===== src/rtl/instr_mem_loader.sv =====
// rtl/instr_mem_loader.sv - framed byte-stream loader that fills instruction memory and releases the core.
// Optional checksum byte after the payload is enabled by defining LOADER_CHECKSUM_EN.
module instr_mem_loader #(
  parameter int ADDR_W = 9,
  parameter int DEPTH  = 512
) (
  input  logic              clk,
  input  logic              reset,
  input  logic              in_valid,
  input  logic [7:0]        in_data,
  output logic              in_ready,
  input  logic              restart,
  output logic              mem_we,
  output logic [ADDR_W-1:0] mem_addr,
  output logic [31:0]       mem_d,
  output logic              cpu_run,
  output logic              load_err,
  output logic [ADDR_W:0]   words_loaded
);

  typedef enum logic [2:0] {
    S_HDR0 = 3'd0,
    S_HDR1 = 3'd1,
    S_DATA = 3'd2,
    S_CHK  = 3'd3,
    S_DONE = 3'd4,
    S_ERR  = 3'd5
  } state_t;

  state_t            state, next_state;
  logic [7:0]        count_hi;
  logic [ADDR_W-1:0] last_idx;
  logic [ADDR_W-1:0] addr;
  logic [1:0]        byte_cnt;
  logic [23:0]       asm_q;
  logic              accept;
  logic              last_byte;
  logic [15:0]       n_words;
  logic [15:0]       n_minus1;
  logic              n_bad;
  logic              run_next;

`ifdef LOADER_CHECKSUM_EN
  logic [7:0]        chk;
`endif

  assign accept    = in_valid && in_ready;
  assign n_words   = {count_hi, in_data};
  assign n_minus1  = n_words - 16'd1;
  assign n_bad     = (n_words == 16'd0) || ({16'd0, n_words} > DEPTH);
  assign last_byte = (byte_cnt == 2'd3) && (addr == last_idx);
  assign load_err  = (state == S_ERR);

  always_comb begin
    next_state = state;
    in_ready   = 1'b0;
    case (state)
      S_HDR0: begin
        in_ready = 1'b1;
        if (in_valid) next_state = S_HDR1;
      end
      S_HDR1: begin
        in_ready = 1'b1;
        if (in_valid) next_state = n_bad ? S_ERR : S_DATA;
      end
      S_DATA: begin
        in_ready = 1'b1;
`ifdef LOADER_CHECKSUM_EN
        if (in_valid && last_byte) next_state = S_CHK;
`else
        if (in_valid && last_byte) next_state = S_DONE;
`endif
      end
      S_CHK: begin
`ifdef LOADER_CHECKSUM_EN
        in_ready = 1'b1;
        if (in_valid) next_state = (in_data == chk) ? S_DONE : S_ERR;
`else
        next_state = S_ERR;
`endif
      end
      S_DONE: if (restart) next_state = S_HDR0;
      S_ERR:  if (restart) next_state = S_HDR0;
      default: next_state = S_ERR;
    endcase
  end

  // Without a checksum, cpu_run waits one DONE cycle so it rises after the final mem_we.
  always_comb begin
    run_next = 1'b0;
    if (next_state == S_DONE) begin
`ifdef LOADER_CHECKSUM_EN
      run_next = (state == S_DONE) || (state == S_CHK);
`else
      run_next = (state == S_DONE);
`endif
    end
  end

  always_ff @(posedge clk or posedge reset) begin
    if (reset) begin
      state        <= S_HDR0;
      count_hi     <= 8'd0;
      last_idx     <= '0;
      addr         <= '0;
      byte_cnt     <= 2'd0;
      asm_q        <= 24'd0;
      mem_we       <= 1'b0;
      mem_addr     <= '0;
      mem_d        <= 32'd0;
      cpu_run      <= 1'b0;
      words_loaded <= '0;
    end else begin
      state   <= next_state;
      cpu_run <= run_next;
      mem_we  <= 1'b0;
      if (mem_we) words_loaded <= words_loaded + (ADDR_W+1)'(1);
      case (state)
        S_HDR0: if (accept) count_hi <= in_data;
        S_HDR1: if (accept) begin
          last_idx <= n_minus1[ADDR_W-1:0];
          addr     <= '0;
          byte_cnt <= 2'd0;
        end
        S_DATA: if (accept) begin
          asm_q    <= {asm_q[15:0], in_data};
          byte_cnt <= byte_cnt + 2'd1;
          if (byte_cnt == 2'd3) begin
            mem_d    <= {asm_q, in_data};
            mem_addr <= addr;
            mem_we   <= 1'b1;
            addr     <= addr + ADDR_W'(1);
          end
        end
        S_DONE, S_ERR: if (restart) words_loaded <= '0;
        default: ;
      endcase
    end
  end

`ifdef LOADER_CHECKSUM_EN
  // Running XOR over payload bytes only; cleared as the header completes.
  always_ff @(posedge clk or posedge reset) begin
    if (reset) begin
      chk <= 8'd0;
    end else if (state == S_HDR1) begin
      chk <= 8'd0;
    end else if (state == S_DATA && accept) begin
      chk <= chk ^ in_data;
    end
  end
`endif

endmodule


===== config.mk =====
export PLATFORM = asap7
export DESIGN_NAME = instr_mem_loader
export DESIGN_NICKNAME = d
export VERILOG_FILES = /design/src/rtl/instr_mem_loader.sv
export SDC_FILE = /design/constraint.sdc
export NUM_CORES = 1
export LEC_CHECK = 0
export ABC_CLOCK_PERIOD_IN_PS = 813
export BUFFER_PORTS_ARGS = -buffer_cell BUFx3_ASAP7_75t_R
export CAP_MARGIN = 20
export CORE_ASPECT_RATIO = 1.2
export CORE_MARGIN = 1.2
export CORE_UTILIZATION = 42
export CORNER = TC
export DETAILED_ROUTE_END_ITERATION = 8
export PLACE_DENSITY = 0.64
export SLEW_MARGIN = 0
export SYNTH_ARGS = -nofsm -noshare
export SYNTH_HDL_FRONTEND = slang
export SYNTH_SLANG_ARGS = --single-unit

===== constraint.sdc =====
# times in ps, capacitances in fF
create_clock -name clk -period 813 [get_ports clk]
set_clock_uncertainty 10 [all_clocks]
set_input_delay 121.95 -clock clk [delete_from_list [all_inputs] [get_ports clk]]
set_output_delay 121.95 -clock clk [all_outputs]
set_load 2 [all_outputs]

After elaboration in Yosys (flattened, before gate mapping)
Cells that the tools add are included.
{"block": "op_classes", "n_addsub": 4, "multipliers": 0, "div": 0, "magnitude_cmp": 1, "n_eq_ne": 10, "n_shift": 0, "muxes": 21, "bitwise": 0, "reduce_logical": 15}
{"op": "two-way mux 10 bit", "count": 3}
{"op": "two-way mux 9 bit", "count": 3}
{"op": "one-hot mux 9 bit (2 select lines)", "count": 1}
{"op": "> comparator 16 x 10 -> 1 bit (second input constant)", "count": 1}
{"op": "logical NOT 16 bit", "count": 1}
{"op": "two-way mux 3 bit", "count": 5}
{"op": "one-hot mux 3 bit (4 select lines)", "count": 1}
{"op": "adder 10 x 1 -> 10 bit (second input constant)", "count": 1}
{"op": "adder 9 x 1 -> 9 bit (second input constant)", "count": 1}
{"op": "equality test 3 bit (second input constant)", "count": 3}
{"op": "equality test 9 bit", "count": 1}
{"op": "subtractor 9 x 1 -> 9 bit (second input constant)", "count": 1}
{"op": "inequality test 2 bit (second input constant)", "count": 3}
{"op": "AND reduction 2 bit", "count": 3}
{"op": "AND reduction 3 bit", "count": 2}
{"op": "two-way mux 1 bit", "count": 5}
{"op": "two-way mux 2 bit", "count": 2}
{"op": "one-hot mux 2 bit (2 select lines)", "count": 1}
{"op": "AND reduction 4 bit", "count": 1}
{"op": "equality test 3 x 1 -> 1 bit (second input constant)", "count": 1}
{"op": "equality test 3 x 2 -> 1 bit (second input constant)", "count": 1}
{"op": "logical AND 1 bit", "count": 3}
{"op": "logical NOT 3 bit", "count": 1}
{"op": "OR reduction 3 bit", "count": 1}
{"op": "other kinds (5)", "count": 5}
{"block": "totals", "regBits": 108, "latch_bits": 0, "ramBits": 0, "romBits": 0, "inputBits": 12, "out_inout_bits": 55, "wordCells": 62, "memories": 0}

Depth between registers and ports, before layout
Gate-level depths: netlist (run 1).
{"block": "depth", "depth_word": 7, "mapped_depth": 10, "mapped_depth_nobuf": 6}

Least setup slack after synthesis (run 1)
Ideal clock, no wire load.
{"block": "synth_path", "kind": "input -> register", "start": "input in_data[0]", "end": "register state[0]", "setup_time_ps": 8.4, "arrival_time_ps": 339.0, "t_required_ps": 794.6, "setup_slack_ps": 455.7, "stages": 6, "path_buffers": 1, "cell_sequence": "BUFx3 OR5x1 OR5x1 XOR2x2 OR4x1 OA21x2"}
{"block": "synth_between", "elab_chain_cells": 5, "word_cells_on_any_way": 6, "classes_between": "1 x order compare; 3 x mux; 2 x reduce/logical"}
{"item": "start: declaration", "line": "10", "rtl": "input logic [7:0] in_data,"}
{"item": "> comparator 16 x 10 -> 1 bit / logical NOT 16 bit (equally long branches)", "line": "50", "rtl": "assign n_bad = (n_words == 16'd0) || ({16'd0, n_words} > DEPTH);"}
{"item": "logical OR 1 bit *", "line": "50"}
{"item": "two-way mux 3 bit * (2 in series)", "line": "64", "rtl": "if (in_valid) next_state = n_bad ? S_ERR : S_DATA;"}
{"item": "one-hot mux 3 bit (4 select lines) *", "line": "57", "rtl": "case (state)"}
{"item": "via next_state[0]", "line": "30", "rtl": "state_t state, next_state;"}
{"item": "end signal: assignment", "line": "114", "rtl": "state <= next_state;"}
{"item": "end: declaration", "line": "30"}
Mark *: on every way through the listed nets, which the timed path passes. The rest lies on a longest branch.
A chain may end at the register's enable or synchronous reset.

Worst setup path after layout (run 1)
{"block": "layout_path", "start": "register state[0]", "end": "register mem_addr[0]"}
{"block": "layout_between", "elab_chain_cells": 5, "word_cells_on_any_way": 7, "classes_between": "2 x eq/ne; 1 x mux; 4 x reduce/logical"}
{"item": "equality test 3 x 2 -> 1 bit, or another cell as far along", "line": "57, 118"}
{"item": "OR reduction 3 bit (no source line)"}
{"item": "two-way mux 1 bit", "line": "57"}
{"item": "logical AND 1 bit", "line": "47", "rtl": "assign accept = in_valid && in_ready;"}
{"item": "AND reduction 3 bit (no source line) *"}
{"item": "end signal: assignment", "line": "130", "rtl": "mem_addr <= addr;"}
{"item": "end: declaration", "line": "14", "rtl": "output logic [ADDR_W-1:0] mem_addr,"}
Every way passes the cells marked *; elsewhere a longest branch is shown, timed or not.

==> results.md, run 1 <==
- Outcome: completed
- DP HPWL: about 960 µm
- Peak fanout along the critical path: between 60 and 70
- Initial cell density of the core: 43.30%
- Minimum clock period: between 500 and 600 ps
- Register area share after synthesis: a little over half
- Proportion of layout cells with a drive suffix above 1: between 20 and 30%
- Final-report setup violation count: 0
- Clock Latency Late Sink: about 68 ps
- Yosys reg bits: between 100 and 150
- Slew Viols, Final: 0
- Crit path launch type: flip-flop
- Synth Flop Type: DFFASRHQNx1
- Worst Setup End Kind: flip-flop
- DRT iter0 DRCs: roughly 160
- Via-to-Cell Ratio: around 6.2
- Critical path type: reg -> reg
- Die height: between 15 and 20 µm
- DP Area: approximately 87 µm²
- Reg2reg setup slack: about 280 ps
- Bufs on Longest Clock Path: 2
- Finished layout cell area: approximately 90 µm²
- Peak supply drop: 1038 µV
- Worst r2r dst: mem_addr[0]
- IO Port Bufs: 66
- Final Cycle Share: around 65%
- Via count: ~4700
- Synth warnings: 1
- Rel. slew slack: 38.58%
- # Post-CTS Setup Buffers: 0
- Worst slew pin tran: about 200 ps
- Critical R2R Launch: state[0]
- Clock sink total: around 110
- Drt first pass iters: 4
- Syn Inst Count: about 490
- Post-synth top area cell: DFFASRHQNx1
- Routed wire length: 1317 µm
- Pwr Density: roughly 3800 mW/mm²
- Count leader, synth: DFFASRHQNx1
- First-pass GRT wire length: 2167 µm
- Vias in the first global route: 4459
- CP required: 852 ps
- Crit. Startpoint: state[0]
- Crit path capture: mem_addr[0]
- CTS Root Cell: BUFx4
- CTS tree: done
- Synth top area cells: DFFASRHQNx1 (54%), OA21x2 (8.6%), NAND2x1 (8.0%)
- Synth Area per Inst: about 0.15 µm²
- Hold buffer count at CTS: 0
- Synthesis-to-finish area growth: 17.81%
- GRT overflow: 0
- Mean routed wirelength per cell: around 1.7 µm
- Hold Path Class: reg -> reg
- Max frequency: around 1900 MHz
- DRC Markers: 0
- Die area: between 200 and 300 µm²
- Leak Pwr: around 62 nW
- WP data arrival: 569 ps
- CTS resizes: 0
- Cell row count: 53
- RSZ-0062 raised after global routing: false
- Num CTS Buffers: 9
- Count of cell types in the netlist: 33
- GRT Total Usage: between 6 and 7%
- Nets: 663
- Final count of hold timing violations: 0
- H-tree levels: 3
- Die width: approximately 15 µm
- GPL Wtd Cong: approximately 0.56
- Commonest cells post-synth: DFFASRHQNx1 (108), INVx1 (71), NAND2x1 (69), OA21x2 (64), AND3x1 (35)
- Core Util, Final: 51.02%
- IO Pins: 67
- Synthesized area: 75.63 µm²
- Clock Pin Slew Worst Setup and Hold Paths: slightly below 30 ps
- Largest net degree at the start of global routing: a little under 80
- Yosys top cell area share: a little over half
- Async SR Flop Fraction: between 90% and 100%
- Setup TNS: 0 ps
- Maxcap violations: 0
- Core area: 174.6 µm²
- # diodes: 0
- Worst hold slack: 48.14 ps
- R2R depth: 7
- Post-route ant nets: 0
- Total Power: ~0.00034 W
[layout by cell type (no fill, tap or decap), types with 2 or more instances in the layout]
cell         netlist  layout
OA21x2            64      64
OAI21x1            6       6
AO32x1             2       2
AOI21x1           22      22
OA211x2            2       2
BUFx3              5      68
DFFASRHQNx1      108     108
TIEHIx1            1     108
AND3x1            35      35
OR5x1              6       6
BUFx4              0       9
AND2x2            11      11
XNOR2x2            8       8
OR2x2              6       6
NAND2x1           69      69
BUFx8              0       2
NOR2x1             8       8
INVx1             71      70
OR3x1             11      11
XOR2x2            10      10
AND4x1             2       2
INVx3              0       4
OR4x1              5       5
AO21x1             8       8
[cell type report]
cell class | count | area (µm²)
tie | 108 | 4.724
sequential | 108 | 40.94
fill | 922 | 85.54
timing repair buffer | 70 | 6.707
tap | 106 | 3.091
clock buffer | 13 | 1.545
inverter | 72 | 3.222
clock inverter | 3 | 0.2187
multi-input combinational | 282 | 28.65
[through the flow]
step / setup WS, ps / instances
floorplan: 393.1 / 598
global placement: 253.9 / 744
detailed placement: 254.5 / 744
CTS: 304.6 / 760
global route: 265.4 / 762
finish: 282.6 / 762
[routing by layer]
metal	global-route usage [%]	wire, µm
M4	1.876	102
M3	13.84	672
M5	2.241	33
M6	0	0
M7	0	0
M2	15.07	508
[sequential cells by signal, indices dropped and copies added (netlist names), 2 cells and up]
name	flops
byte_cnt	2
mem_d	32
asm_q	24
state	3
addr	9
words_loaded	10
last_idx	9
count_hi	8
mem_addr	9
[worst max-delay path, stage by stage (launching register included)]
cell and delay (ps):
DFFASRHQNx1 95, NAND2x2 29, OR3x1 22, BUFx3 59, OR3x1 99, INVx4 92
NAND2x1 36, OA21x2 27
[power breakdown]
group | internal (W) | switching [W] | total [W]
sequential | 0.000150 | 0.0000185 | 0.000168
combinational | 0.0000452 | 0.0000412 | 0.0000864
clock | 0.0000361 | 0.0000491 | 0.0000852
total | 0.000231 | 0.000109 | 0.000340
[logic make-up (layout without fill, tap and decap cells)]
group / after synthesis / count (layout) / synth area share [%]
AO/OA/AOI/OAI: 108 / 108 / 15.38
XOR/XNOR: 18 / 18 / 3.817
buffers and inverters: 100 / 158 / 7.924
flip-flops: 108 / 108 / 54.14
other: 1 / 108 / 0.05784
AND/OR/NAND/NOR: 156 / 156 / 18.68
[how the worst min path moves through the flow]
stage,cells after the start,endpoint,startpoint,slack [ps]
after floorplan,1,last_idx[7],last_idx[7],45
after global placement,1,last_idx[7],last_idx[7],48
after detailed placement,1,last_idx[7],last_idx[7],48
after CTS,1,last_idx[7],last_idx[7],47
after global routing,1,last_idx[7],last_idx[7],47
final,1,last_idx[7],last_idx[7],48
Note: power is estimated with default switching activity, not from simulation.
==> run 2: changes to the inputs <==
--- a/config.mk
+++ b/config.mk
@@ -5,7 +5,8 @@
 export SDC_FILE = /design/constraint.sdc
 export NUM_CORES = 1
 export LEC_CHECK = 0
-export ABC_CLOCK_PERIOD_IN_PS = 813
+export ABC_AREA = 1
+export ABC_CLOCK_PERIOD_IN_PS = 520
 export BUFFER_PORTS_ARGS = -buffer_cell BUFx3_ASAP7_75t_R
 export CAP_MARGIN = 20
 export CORE_ASPECT_RATIO = 1.2
==> constraint.sdc (replaced) <==
# times in ps, capacitances in fF
create_clock -name clk -period 520 [get_ports clk]
set_clock_uncertainty 10 [all_clocks]
set_input_delay 78 -clock clk [delete_from_list [all_inputs] [get_ports clk]]
set_output_delay 78 -clock clk [all_outputs]
set_load 2 [all_outputs]
==> run 2 against run 1 <==
  * Clock-buffer cell count did not move
  * Hold slack got worse by 25 ps
  * Power rose to 2.8 times the previous value
  * Register-to-register slack got worse by 140 ps
  * Wire length rose by 5.3%
  * First-iteration DRC count fell by 23%
  * Largest cell class unchanged
==> results.md, run 2 <==
- Async SR Flop Fraction: 100.0% (unchanged)
- Count of cell types in the netlist: 31 (-6.1%)
- Post-synth top area cell: DFFASRHQNx1
- R2R depth: 8 (+1)
- Post-route ant nets: 0 (unchanged)
- Die width: 14.80 µm (+1.0%)
- Compound-Gate Fraction of Synth Area: 17.27% (+1.9 points)
- CTS resizes: 0 (unchanged)
- Core area: 179.5 µm² (+2.8%)
- Drt first pass iters: 4 (unchanged)
- DRT iter0 DRCs: 119 (-23%)
- Mean routed wirelength per cell: 1.736 µm (+0.44%)
- Count leader, synth: DFFASRHQNx1
- GRT overflow: 0 (unchanged)
- Via count: 4795 (+1.3%)
- WP data arrival: 422 ps (-148 ps)
- Initial cell density of the core: 43.14% (-0.17 points)
- Yosys reg bits: 108 (unchanged)
- Die area: 255.6 µm² (+2.0%)
- Cell row count: 54 (+1.9%)
- M4 Wirelength: 102 µm (unchanged)
- Crit path launch type: flip-flop
- IO Pins: 67 (unchanged)
- Peak supply drop: 2282 µV (+120%)
- Adder-cell share of the synthesized area: 0% (unchanged)
- Final count of hold timing violations: 0 (unchanged)
- Register area share after synthesis: 52.87% (-1.3 points)
- Hold buffer count at CTS: 0 (unchanged)
- # diodes: 0 (unchanged)
- Max frequency: 2628 MHz (+39%)
- Area share of and/or/nand/nor cells after synthesis: 18.64% (-0.041 points)
- Vias in the first global route: 4529 (+1.6%)
- Worst hold slack: 22.84 ps (-25.29 ps)
- Via-to-Cell Ratio: 6.001 (-3.4%)
- Peak fanout along the critical path: 21 (-69%)
- Bufs on Longest Clock Path: 2 (unchanged)
- Syn Inst Count: 521 (+6.1%)
- Largest net degree at the start of global routing: 65 (-18%)
- Core Util, Final: 50.90% (-0.12 points)
- Biggest regs: mem_d x32, asm_q x24, words_loaded x10
- Pwr Density: 10540 mW/mm² (+180%)
- Proportion of layout cells with a drive suffix above 1: 20.26% (-8.9 points)
- Yosys top cell area share: 52.87% (-1.3 points)
- Synth warnings: 1 (unchanged)
- Max reg flops: 32 (unchanged)
- CTS Root Cell: BUFx4
- GPL Wtd Cong: 0.5396 (-4.3%)
- Fill cells: 952 (+3.3%)
- IO Port Bufs: 66 (unchanged)
- Commonest cells post-synth: DFFASRHQNx1 (108), NOR2x1 (82), AO21x1 (79), INVx1 (76)
- Num CTS Buffers: 9 (unchanged)
- Outcome: completed
- Minimum clock period: 380.5 ps (-149.9 ps)
- Die height: 17.27 µm (+1.0%)
- Synth top area cells: DFFASRHQNx1 (53%), NOR2x1 (9.3%), AO21x1 (8.9%)
- Routed wire length: 1387 µm (+5.3%)
- M2 wire length: 561 µm (+10%)
- Worst slew pin tran: 191.6 ps (-4.956 ps)
- RSZ-0062 raised after global routing: false
- CTS tree: done
- Finished layout cell area: 91.37 µm² (+2.6%)
- Synthesis-to-finish area growth: 18.00%
- CP required: 561 ps (-291 ps)
- Worst Setup End Kind: flip-flop
- Synthesized area: 77.43 µm² (+2.4%)
- # Post-CTS Setup Buffers: 0 (unchanged)
- WL M3: 686 µm (+2.1%)
- Worst hold stages: 2 (+1)
- H-tree levels: 3 (unchanged)
- Rel. slew slack: 40.13% (+1.5 points)
- Maxcap violations: 0 (unchanged)
- Total Power: 0.0009630 W (+180%)
- DRC Markers: 0 (unchanged)
- Slew Viols, Final: 0 (unchanged)
- Final-report setup violation count: 0 (unchanged)
- DP Area: 89.70 µm² (+3.6%)
- Nets: 699 (+5.4%)
- GRT Total Usage: 6.836% (+0.090 points)
- Xor-xnor portion of the synthesized cell area: 4.142% (+0.33 points)
- Setup TNS: 0 ps (unchanged)
- Final Cycle Share: 73.18% (+7.9 points)
- Clock Pin Slew Worst Setup and Hold Paths: 29 ps (about the same)
- Synth Flop Type: DFFASRHQNx1
- First-pass GRT wire length: 2269 µm (+4.7%)
- Leak Pwr: 58.15 nW (-6.2%)
- Critical path type: reg -> reg
- Leading cell types in the layout, fill and taps excluded: DFFASRHQNx1 (108), TIEHIx1 (108), NOR2x1 (82)
- Largest family of logic cells by synthesized area: simple AND/OR/NAND/NOR gates
- Top reg by flops: mem_d
- Clock Latency Late Sink: 67 ps (about the same)
- Clock sink total: 108 (unchanged)
- Hold Path Class: in -> reg
- Synth Area per Inst: 0.1486 µm² (-3.5%)
- DP HPWL: 1014 µm (+5.8%)
run 2: final cells by class:
class	count	area [µm²]	share of cell area, %
flip-flops and latches	108	40.94	44.81
multi-input cells	309	31.01	33.94
repair buffers	69	6.153	6.734
tie cells	108	4.724	5.170
inverters	82	3.718	4.069
well taps	108	3.149	3.447
clock buffers	13	1.473	1.612
clock inverters	2	0.2041	0.2234
run 2: critical path: stages, from the launching register on:
cell and delay, ps:
DFFASRHQNx1 82, INVx2 25, AND3x4 50, NAND2x2 51, AND2x4 41, NOR2x2 33, INVx2 22, OA21x2 28
NOR2x1 10
run 2: cell families (layout without fill, tap and decap cells):
logic type,after synthesis,count (layout)
compound gates,136,136
other cells,1,108
simple gates,153,153
flops,108,108
xor+xnor,20,20
buf+inv,103,166
run 2: through the flow:
stage / std cells / setup WS (ps)
floorplan: 628 / 144.0
global placement: 784 / 160.4
detailed placement: 784 / 152.3
CTS: 799 / 148.2
global route: 799 / 129.7
finish: 799 / 139.5
run 2: final timing paths:
kind | start | end | slack, ps
worst max-delay path | state[1] | addr[1] | 139
worst min-delay path | in_data[1] | asm_q[1] | 23
worst max register to register | state[1] | addr[1] | 139
worst min register to register | asm_q[0] | asm_q[8] | 49
max in group asynchronous | reset | mem_d[6] | 345
min in group asynchronous | reset | words_loaded[6] | 36
run 2: power breakdown:
part | leakage, nW | internal (W) | switching (W) | total, W
Combinational | 37.4 | 0.000196 | 0.000185 | 0.000380
Clock | 2.08 | 0.0000536 | 0.0000783 | 0.000132
Sequential | 18.6 | 0.000371 | 0.0000797 | 0.000451
Total | 58.1 | 0.000620 | 0.000343 | 0.000963
run 2: routing by layer:
| metal | GRT usage (%) | up-vias | share of wire (%) |
|---|---|---|---|
| M1 | - | 1864 | - |
| M2 | 16.13 | 2688 | 40 |
| M3 | 13.44 | 206 | 49 |
| M4 | 1.965 | 37 | 7.4 |
| M5 | 2.062 | 0 | 2.6 |
| M6 | 0 | 0 | 0 |
| M7 | 0 | - | 0 |
==> run 3: changes to the inputs <==
--- a/config.mk
+++ b/config.mk
@@ -5,8 +5,8 @@
 export SDC_FILE = /design/constraint.sdc
 export NUM_CORES = 1
 export LEC_CHECK = 0
-export ABC_AREA = 1
-export ABC_CLOCK_PERIOD_IN_PS = 520
+export ABC_AREA = 0
+export ABC_CLOCK_PERIOD_IN_PS = 370
 export BUFFER_PORTS_ARGS = -buffer_cell BUFx3_ASAP7_75t_R
 export CAP_MARGIN = 20
 export CORE_ASPECT_RATIO = 1.2
==> constraint.sdc (replaced) <==
# times in ps, capacitances in fF
create_clock -name clk -period 370 [get_ports clk]
set_clock_uncertainty 10 [all_clocks]
set_input_delay 55.5 -clock clk [delete_from_list [all_inputs] [get_ports clk]]
set_output_delay 55.5 -clock clk [all_outputs]
set_load 2 [all_outputs]
==> run 3 against run 2 <==
  * Worst setup slack lost 81 ps
  * Sequential share of layout area is 0.82 points higher
  * Clock power rose by 38%
  * Power decreased by 22%
  * Sequential power fell by 19%
  * Flip-flop and latch count is the same
  * Combinational power decreased by 47%
  * Cell area fell by 1.8%
==> results.md, run 3 (same netlist as run 1, synthesis figures left out) <==
- R2R depth: 5 (-3)
- Clock Latency Late Sink: 67 ps (about the same)
- Post-route ant nets: 0 (unchanged)
- Drt first pass iters: 3 (-1)
- Pwr Density: 8324 mW/mm² (-21%)
- Cell row count: 53 (-1.9%)
- Final Cycle Share: between 80% and 90%
- Hold Path Class: in -> reg
- Core area: 174.6 µm² (-2.7%)
- DP Area: 87.54 µm² (-2.4%)
- Initial cell density of the core: 43.30% (+0.17 points)
- Die width: 14.65 µm (-0.99%)
- Peak fanout along the critical path: 8 (-62%)
- Largest net degree at the start of global routing: 53 (-18%)
- Core Util, Final: 51.38% (+0.48 points)
- Maxcap violations: 0 (unchanged)
- Nets: 677 (-3.1%)
- Max frequency: roughly 3200 MHz
- Routed wire length: 1324 µm (-4.5%)
- Mean routed wirelength per cell: 1.706 µm (-1.7%)
- First-pass GRT wire length: 2199 µm (-3.1%)
- Outcome: completed
- Critical R2R Launch: words_loaded[2]
- Biggest regs: mem_d x32, asm_q x24, words_loaded x10
- Final-report setup violation count: 0 (unchanged)
- Slew Viols, Final: 0 (unchanged)
- Max reg flops: 32 (unchanged)
- Die area: 250.5 µm² (-2.0%)
- Synthesis-to-finish area growth: 18.64%
- CP required: 305 ps (-257 ps)
- GPL Wtd Cong: 0.5528 (+2.4%)
- Die height: 17.10 µm (-1.0%)
- Worst r2r dst: words_loaded[9]
- Clock Pin Slew Worst Setup and Hold Paths: 30 ps (about the same)
- Critical path type: reg -> out
- Num CTS Buffers: 9 (unchanged)
- IO Pins: 67 (unchanged)
- Beginning of the worst hold path: in_data[5]
- CTS tree: done
- Hold path endpoint: mem_d[5]
- GRT Total Usage: 6.804% (-0.032 points)
- Top reg by flops: mem_d
- IO Port Bufs: 66 (unchanged)
- Leading cell types in the layout, fill and taps excluded: DFFASRHQNx1 (108), TIEHIx1 (108), BUFx3 (74)
- Via-to-Cell Ratio: 5.995 (-0.11%)
- GRT overflow: 0 (unchanged)
- Finished layout cell area: 89.73 µm² (-1.8%)
- Setup TNS: 0 ps (unchanged)
- Hold buffer count at CTS: 3 (+3)
- Reg2reg setup slack: 59 ps (-81 ps)
- Rel. slew slack: 59.33% (+19 points)
- Peak supply drop: 2551 µV (+12%)
- RSZ-0062 raised after global routing: false
- DRC Markers: 0 (unchanged)
- Bufs on Longest Clock Path: 2 (unchanged)
- Proportion of layout cells with a drive suffix above 1: 30.60% (+10 points)
- # Post-CTS Setup Buffers: 0 (unchanged)
- DP HPWL: 987.6 µm (-2.6%)
- Minimum clock period: approximately 310 ps
- DRT iter0 DRCs: 148 (+24%)
- Clock sink total: 108 (unchanged)
- Worst hold stages: 2 (unchanged)
- Vias in the first global route: 4461 (-1.5%)
- CTS resizes: 0 (unchanged)
- Worst slew pin tran: 130.1 ps (-61.45 ps)
- WP data arrival: 246 ps (-176 ps)
- CTS Root Cell: BUFx4
- Via count: 4652 (-3.0%)
- H-tree levels: 3 (unchanged)
- Final count of hold timing violations: 0 (unchanged)
- # diodes: 0 (unchanged)
- Crit path launch type: flip-flop
- Worst Setup End Kind: output port
- Leak Pwr: 63.01 nW (+8.4%)
-- run 3: per-layer routing --
| metal | GRT usage (%) | up-vias | routed length [µm] |
|---|---|---|---|
| M1 | - | 1814 | - |
| M2 | 15.65 | 2608 | 524 |
| M3 | 13.76 | 188 | 670 |
| M4 | 1.749 | 42 | 95 |
| M5 | 2.175 | 0 | 33 |
| M6 | 0 | 0 | 0 |
| M7 | 0 | - | 0 |
-- run 3: through the flow --
step | power (W) | instances | hold WS [ps] | setup slack (ps)
floorplan | 0.0005383 | 598 | 45.26 | 16.54
finish | 0.0007469 | 776 | 5.115 | 58.66
global route | 0.0007743 | 776 | 0.6002 | 45.78
global placement | 0.0005708 | 753 | 47.58 | 67.76
CTS | 0.0007513 | 772 | 0.5147 | 54.48
detailed placement | 0.0005737 | 753 | 47.98 | 66.08
-- run 3: final cells by class --
cell class | count | area [µm²]
Fill cell | 937 | 84.91
Sequential cell | 108 | 40.94
Multi-Input combinational cell | 282 | 28.65
Timing Repair Buffer | 84 | 7.421
Tie cell | 108 | 4.724
Inverter | 72 | 3.222
Tap cell | 106 | 3.091
Clock buffer | 13 | 1.443
Clock inverter | 3 | 0.2333
-- run 3: report_power, final --
part	internal [W]	total (W)	switching, W	leakage, nW
Sequential	0.000329	0.000365	0.0000360	19.4
Combinational	0.000103	0.000200	0.0000975	41.6
Clock	0.0000732	0.000182	0.000109	2.01
Total	0.000505	0.000747	0.000242	63.0
-- run 3: worst max-delay path by stage --
stage | slack [ps] | end | cells after the start | start
final | 59 | load_err | 4 | state[0]
after global routing | 46 | load_err | 4 | state[0]
after CTS | 54 | load_err | 4 | state[0]
after detailed placement | 66 | words_loaded[9] | 5 | words_loaded[2]
after global placement | 68 | state[0] | 6 | in_data[3]
after floorplan | 17 | addr[0] | 1 | reset
-- run 3: critical path, stage by stage, from the launching register on --
cell and delay (ps):
DFFASRHQNx1 74, BUFx3 33, INVx1 24, AND3x1 30
BUFx3 19
